`config.mk`:
```
export PLATFORM = asap7
export DESIGN_NAME = alarm_ringer_flat
export DESIGN_NICKNAME = d
export VERILOG_FILES = /design/src/rtl/alarm_ringer_if.sv /design/src/rtl/alarm_ringer.sv /design/src/flat_wrapper.sv
export SDC_FILE = /design/constraint.sdc
export NUM_CORES = 1
export LEC_CHECK = 0
export ABC_AREA = 1
export BUFFER_PORTS_ARGS = -buffer_cell BUFx2_ASAP7_75t_R
export CAP_MARGIN = 25
export CORE_ASPECT_RATIO = 1.2
export CORE_UTILIZATION = 30
export CORNER = WC
export DETAILED_ROUTE_END_ITERATION = 6
export PLACE_DENSITY = 0.56
export SLEW_MARGIN = 10
export SYNTH_ARGS = -nofsm -noshare
export SYNTH_HDL_FRONTEND = slang
export SYNTH_SLANG_ARGS = --single-unit
```
`constraint.sdc`:
```
# times in ps, capacitances in fF
create_clock -name clk -period 400 [get_ports clk]
set_input_delay 20 -clock clk [delete_from_list [all_inputs] [get_ports clk]]
set_output_delay 20 -clock clk [all_outputs]
set_load 1 [all_outputs]
```
`src/rtl/alarm_ringer_if.sv`:
```
// Control and status bundle between the alarm comparator side and alarm_ringer.
interface alarm_ringer_if;
    logic       tick_1hz;
    logic       alert;
    logic       en;
    logic       btn_stop;
    logic       btn_snooze;
    logic       ringing;
    logic       snoozing;
    logic       buzzer;
    logic       missed;
    logic [3:0] snooze_used;

    modport master (
        output tick_1hz, alert, en, btn_stop, btn_snooze,
        input  ringing, snoozing, buzzer, missed, snooze_used
    );

    modport slave (
        input  tick_1hz, alert, en, btn_stop, btn_snooze,
        output ringing, snoozing, buzzer, missed, snooze_used
    );
endinterface

```
`src/rtl/alarm_ringer.sv`:
```
// alarm_ringer: alert-edge triggered ring / snooze sequencer paced by the 1 Hz tick.
// Define ALARM_SNOOZE_EN to build the SNOOZE state and the snooze counter.
module alarm_ringer #(
    parameter int RING_SEC   = 60,
    parameter int SNOOZE_SEC = 300,
    parameter int MAX_SNOOZE = 3
) (
    input logic           clk,
    input logic           rst_n,
    alarm_ringer_if.slave bus
);
    // state  | meaning
    // IDLE   | waiting for an alert rise while enabled
    // RING   | buzzer gated 1 s on / 1 s off, ring timer running
    // SNOOZE | buzzer silent, snooze timer running

    localparam int MAX_SEC = (RING_SEC > SNOOZE_SEC) ? RING_SEC : SNOOZE_SEC;
    localparam int CW      = $clog2(MAX_SEC + 1);

    typedef enum logic [1:0] {
        IDLE   = 2'd0,
        RING   = 2'd1,
        SNOOZE = 2'd2
    } state_t;

    state_t        state, state_d;
    logic [CW-1:0] sec_cnt, sec_cnt_d;
    logic          alert_q;
    logic          ringing_q, buzzer_q, missed_q;
    logic          ringing_d, buzzer_d, missed_d;
    logic          alert_rise, tick_eff, ring_done, timeout;

    assign alert_rise = bus.alert & ~alert_q;
    assign ring_done  = tick_eff && (sec_cnt == CW'(RING_SEC - 1));

`ifdef ALARM_SNOOZE_EN
    logic [3:0] used_q;
    logic       snoozing_q;
    logic       snooze_ok, snooze_done;

    // any button in the same cycle swallows the tick, even one that is ignored
    assign tick_eff    = bus.tick_1hz & ~bus.btn_stop & ~bus.btn_snooze;
    assign snooze_ok   = bus.btn_snooze && (used_q < 4'(MAX_SNOOZE));
    assign snooze_done = tick_eff && (sec_cnt == CW'(SNOOZE_SEC - 1));

    always_ff @(posedge clk or negedge rst_n) begin
        if (!rst_n) begin
            used_q     <= '0;
            snoozing_q <= 1'b0;
        end else begin
            snoozing_q <= (state_d == SNOOZE);
            if (state == IDLE && state_d == RING)
                used_q <= '0;
            else if (state == RING && state_d == SNOOZE)
                used_q <= used_q + 4'd1;
        end
    end

    assign bus.snoozing    = snoozing_q;
    assign bus.snooze_used = used_q;
`else
    assign tick_eff        = bus.tick_1hz & ~bus.btn_stop;
    assign bus.snoozing    = 1'b0;
    assign bus.snooze_used = 4'd0;
`endif

    always_ff @(posedge clk or negedge rst_n) begin
        if (!rst_n) begin
            state     <= IDLE;
            sec_cnt   <= '0;
            alert_q   <= 1'b0;
            ringing_q <= 1'b0;
            buzzer_q  <= 1'b0;
            missed_q  <= 1'b0;
        end else begin
            state     <= state_d;
            sec_cnt   <= sec_cnt_d;
            alert_q   <= bus.alert;
            ringing_q <= ringing_d;
            buzzer_q  <= buzzer_d;
            missed_q  <= missed_d;
        end
    end

    always_comb begin
        state_d = state;
        timeout = 1'b0;
        if (!bus.en) begin
            state_d = IDLE;
        end else begin
            case (state)
                IDLE: begin
                    if (alert_rise)
                        state_d = RING;
                end
                RING: begin
                    if (bus.btn_stop)
                        state_d = IDLE;
`ifdef ALARM_SNOOZE_EN
                    else if (snooze_ok)
                        state_d = SNOOZE;
`endif
                    else if (ring_done) begin
                        state_d = IDLE;
                        timeout = 1'b1;
                    end
                end
`ifdef ALARM_SNOOZE_EN
                SNOOZE: begin
                    if (bus.btn_stop)
                        state_d = IDLE;
                    else if (snooze_done)
                        state_d = RING;
                end
`endif
                default: state_d = IDLE;
            endcase
        end
    end

    always_comb begin
        ringing_d = (state_d == RING);
        missed_d  = timeout;
        buzzer_d  = 1'b0;
        sec_cnt_d = sec_cnt;
        if (state_d != state)
            sec_cnt_d = '0;
        else if (state != IDLE && tick_eff)
            sec_cnt_d = sec_cnt + 1'b1;
        if (state_d == RING) begin
            if (state != RING)
                buzzer_d = 1'b1;
            else if (tick_eff)
                buzzer_d = ~buzzer_q;
            else
                buzzer_d = buzzer_q;
        end
    end

    assign bus.ringing = ringing_q;
    assign bus.buzzer  = buzzer_q;
    assign bus.missed  = missed_q;
endmodule

```
`src/flat_wrapper.sv`:
```
// flat-port wrapper written by rule: the top's interface ports become plain ports
module alarm_ringer_flat 
#(
    parameter int RING_SEC   = 60,
    parameter int SNOOZE_SEC = 300,
    parameter int MAX_SNOOZE = 3
)
  (clk, rst_n, bus_tick_1hz, bus_alert, bus_en, bus_btn_stop, bus_btn_snooze, bus_ringing, bus_snoozing, bus_buzzer, bus_missed, bus_snooze_used);
  alarm_ringer_if bus_i ();
  input logic clk;
  input logic rst_n;
  input wire logic [$bits(bus_i.tick_1hz)-1:0] bus_tick_1hz;
  input wire logic [$bits(bus_i.alert)-1:0] bus_alert;
  input wire logic [$bits(bus_i.en)-1:0] bus_en;
  input wire logic [$bits(bus_i.btn_stop)-1:0] bus_btn_stop;
  input wire logic [$bits(bus_i.btn_snooze)-1:0] bus_btn_snooze;
  output wire logic [$bits(bus_i.ringing)-1:0] bus_ringing;
  output wire logic [$bits(bus_i.snoozing)-1:0] bus_snoozing;
  output wire logic [$bits(bus_i.buzzer)-1:0] bus_buzzer;
  output wire logic [$bits(bus_i.missed)-1:0] bus_missed;
  output wire logic [$bits(bus_i.snooze_used)-1:0] bus_snooze_used;
  assign bus_i.tick_1hz = bus_tick_1hz;
  assign bus_i.alert = bus_alert;
  assign bus_i.en = bus_en;
  assign bus_i.btn_stop = bus_btn_stop;
  assign bus_i.btn_snooze = bus_btn_snooze;
  assign bus_ringing = bus_i.ringing;
  assign bus_snoozing = bus_i.snoozing;
  assign bus_buzzer = bus_i.buzzer;
  assign bus_missed = bus_i.missed;
  assign bus_snooze_used = bus_i.snooze_used;
  alarm_ringer #(.RING_SEC(RING_SEC), .SNOOZE_SEC(SNOOZE_SEC), .MAX_SNOOZE(MAX_SNOOZE)) u_core (.clk(clk), .rst_n(rst_n), .bus(bus_i));
endmodule
```
==> summary.md <==
| Metric | Value |
|---|---|
| Yosys top cell by area | `DFFASRHQNx1` |
| Critical path type | `register to register` |
| Antenna-violating nets left | `0` |
| RSZ-0062 raised after global routing | `false` |
| First-pass GRT wire length | `300 um` |
| Max-Cap Viols | `0` |
| # rows | `24` |
| Largest net degree at the start of global routing | `14` |
| Final Cycle Share | `0.9299` |
| Worst EP arrival | `406 ps` |
| Status | `complete, no violations` |
| Area Overhead vs Synth | `27.68%` |
| Buf/Inv on CP | `2` |
| Total grt overflow | `0` |
| WL/cell | `1.081 um` |
| Avg Inst Size Synth | `0.1424 um^2` |
| Syn Std Cell Area | `11.53 um^2` |
| CTS tree | `done` |
| HP Class | `primary input to asynchronous set/reset pin` |
| Vias in the first global route | `708` |
| Static Leak | `136.8 nW` |
| Die H | `8.791 um` |
| First-pass detailed-route iteration total | `2` |
| Distinct cell type count after synthesis | `25` |
| Core Area | `36.39 um^2` |
| CTS Buf Count | `3` |
| Crit-path slowest cell | `DFFASRHQNx1` |
| Setup WS post-layout | `28.02 ps` |
| Peak Freq | `2688 MHz` |
| I/O Buffers | `8` |
| CP required | `435 ps` |
| Fin Setup TNS | `0 ps` |
| Gpl congestion | `0.4795` |
| CP cell instances | `INVx5 > AND3x1 > INVx1 > OAI22x1 > AND3x2` |
| ANT cells | `0` |
| Slew Limit Fails | `0` |
| Dpl ws | `29.54 ps` |
| Total number of clock tree sinks | `13` |
| VDD IR max | `0.001333 V` |
| Vias per std cell | `4.500` |
| WL final | `173 um` |
| FF+latch count, synth | `13` |
| Nets | `120` |
| Cts repair resizes | `0` |
| Crit-path max cell delay | `124 ps` |
| Skew-Pair Late Insertion Delay | `61 ps` |
| I/O pins | `15` |
| Register area share after synthesis | `0.4273` |
| Synth area leaders | `DFFASRHQNx1 43%, NAND2x1 8.3%, AND3x2 6.2%` |
| Cts hold-fix bufs | `5` |
| YS warnings | `1` |
| # setup viols final | `0` |
| CP Max Fanout | `9` |
| Relative slew slack | `0.6367` |
| # DRC | `0` |
| Clock Pin Slew Worst Setup and Hold Paths | `36 ps` |
| Layout cell share with drive strength beyond 1 | `0.3750` |
| Final min period | `372.0 ps` |
| Startpoint Class | `register` |
| Die Wd | `7.659 um` |
| Final hold vios | `0` |
| Post-Synthesis Cells | `81` |
| Initial Util | `0.3169` |
| Critical Path End Type | `register` |
| Tot Pwr | `0.04396 mW` |
| Clock H-tree levels | `1` |
| Gr usage total | `0.03489` |
| Dpl hpwl | `138.3 um` |
| Share of the synthesized area in the top cell type | `0.4273` |
| Drt first-iter violations | `6` |
| Maximum root-to-sink buffer count | `2` |
| Critical path's top delay family | `flip-flops` |
| Final Skew | `4.065 ps` |
| Via count | `720` |
| Power Dens Cells | `2985 nW/um^2` |
| Setup bufs post-CTS | `0` |
| Worst-margin pin slew | `116.3 ps` |
| Fill cell count | `196` |
| Die area | `67.33 um^2` |
| Root buf cell | `BUFx2` |
-- registers in the layout (all words and copies together), names as in the netlist --
signal and count:
u_core.alert_q 1, u_core.bus.buzzer 1, u_core.bus.missed 1, u_core.sec_cnt 9, u_core.state 1
-- worst reg2reg max path, stage by stage (launching register included) --
cell         delay [ps]
DFFASRHQNx1         124
INVx5                32
AND3x1               42
INVx1                21
OAI22x1              62
AND3x2               65
-- layout by cell type (no fill, tap or decap), drive strengths merged --
| cell | count |
|---|---|
| DFFASRHQN | 13 |
| INV | 13 |
| TIELO | 5 |
| NAND2 | 12 |
| AND4 | 1 |
| OR2 | 2 |
| AND2 | 2 |
| NOR3 | 2 |
| NAND3 | 4 |
| OAI21 | 4 |
| AND3 | 9 |
| OAI22 | 1 |
| OR3 | 2 |
| TIEHI | 13 |
| XNOR2 | 1 |
| NOR2 | 8 |
| BUF | 20 |
-- final timing paths --
path | start | end | slack, ps | cells past startpoint
worst max-delay path | u_core.state[0]$_DFF_PN0_ | u_core.sec_cnt[3]$_DFFE_PN0P_ | 28 | 5
worst min-delay path | rst_n | u_core.bus.buzzer$_DFFE_PN0P_ | 4 | 3
worst max register to register | u_core.state[0]$_DFF_PN0_ | u_core.sec_cnt[3]$_DFFE_PN0P_ | 28 | 5
worst min register to register | u_core.sec_cnt[1]$_DFFE_PN0P_ | u_core.sec_cnt[1]$_DFFE_PN0P_ | 109 | 2
max in group asynchronous | rst_n | u_core.sec_cnt[3]$_DFFE_PN0P_ | 367 | 3
min in group clk | bus_en | u_core.bus.missed$_DFF_PN0_ | 10 | 3
-- where the power goes --
| group | internal, mW | switching (mW) | leakage [nW] |
|---|---|---|---|
| combinational | 0.00264 | 0.00458 | 108 |
| sequential | 0.0185 | 0.000685 | 24.6 |
| clock | 0.00788 | 0.00956 | 3.77 |
| total | 0.0290 | 0.0148 | 137 |
-- synthesized netlist by cell type --
library cell,instances
AND2x2,2
AND3x1,2
AND3x2,7
AND4x2,1
BUFx2,5
DFFASRHQNx1,13
INVx1,9
INVx2,3
INVx5,1
NAND2x1,11
NAND2x2,1
NAND3x1,3
NAND3x2,1
NOR2x1,6
NOR2x2,2
NOR3x1,1
NOR3x2,1
OAI21x1,4
OAI22x1,1
OR2x2,1
OR2x4,1
OR3x1,2
TIEHIx1,1
TIELOx1,1
XNOR2x2,1
-- cell families (layout without fill, tap and decap cells) --
kind of cell              after synthesis  count (layout)  synth area share
and+or+nand+nor                        42              42            0.4083
buffers and inverters                  18              33           0.08976
DFF                                    13              13            0.4273
AOI/OAI and AO/OA                       5               5           0.05310
other                                   2              18          0.007585
xor gates and xnor gates                1               1           0.01391
-- area by class of cell --
cell class                      instances  area (um^2)  area share
Clock buffer                            4       0.2916     0.01980
Inverter                               13       0.6707     0.04554
Multi-Input combinational cell         48        5.482      0.3723
Sequential cell                        13        4.928      0.3347
Tap cell                               48        1.400     0.09505
Tie cell                               18       0.7873     0.05347
Timing Repair Buffer                   16        1.166     0.07921
-- layer usage --
metal | vias up | GRT usage | wire [um]
M4 | 7 | 0.01484 | 20
M2 | 390 | 0.07324 | 65
M1 | 289 | - | -
M6 | 0 | 0 | 0
M5 | 0 | 0.01795 | 6
M7 | - | 0 | 0
M3 | 34 | 0.06526 | 80
-- per-stage QoR --
stage | area (um^2) | hold slack [ps] | util | cells
global route | 14.73 | 2.589 | 0.4046 | 160
finish | 14.73 | 3.638 | 0.4046 | 160
global placement | 14.07 | 29.27 | 0.3866 | 151
detailed placement | 14.07 | 29.20 | 0.3866 | 151
CTS | 14.73 | 3.063 | 0.4046 | 160
floorplan | 12.23 | -8.248 | - | 97
(Power assumes the default switching activity.)
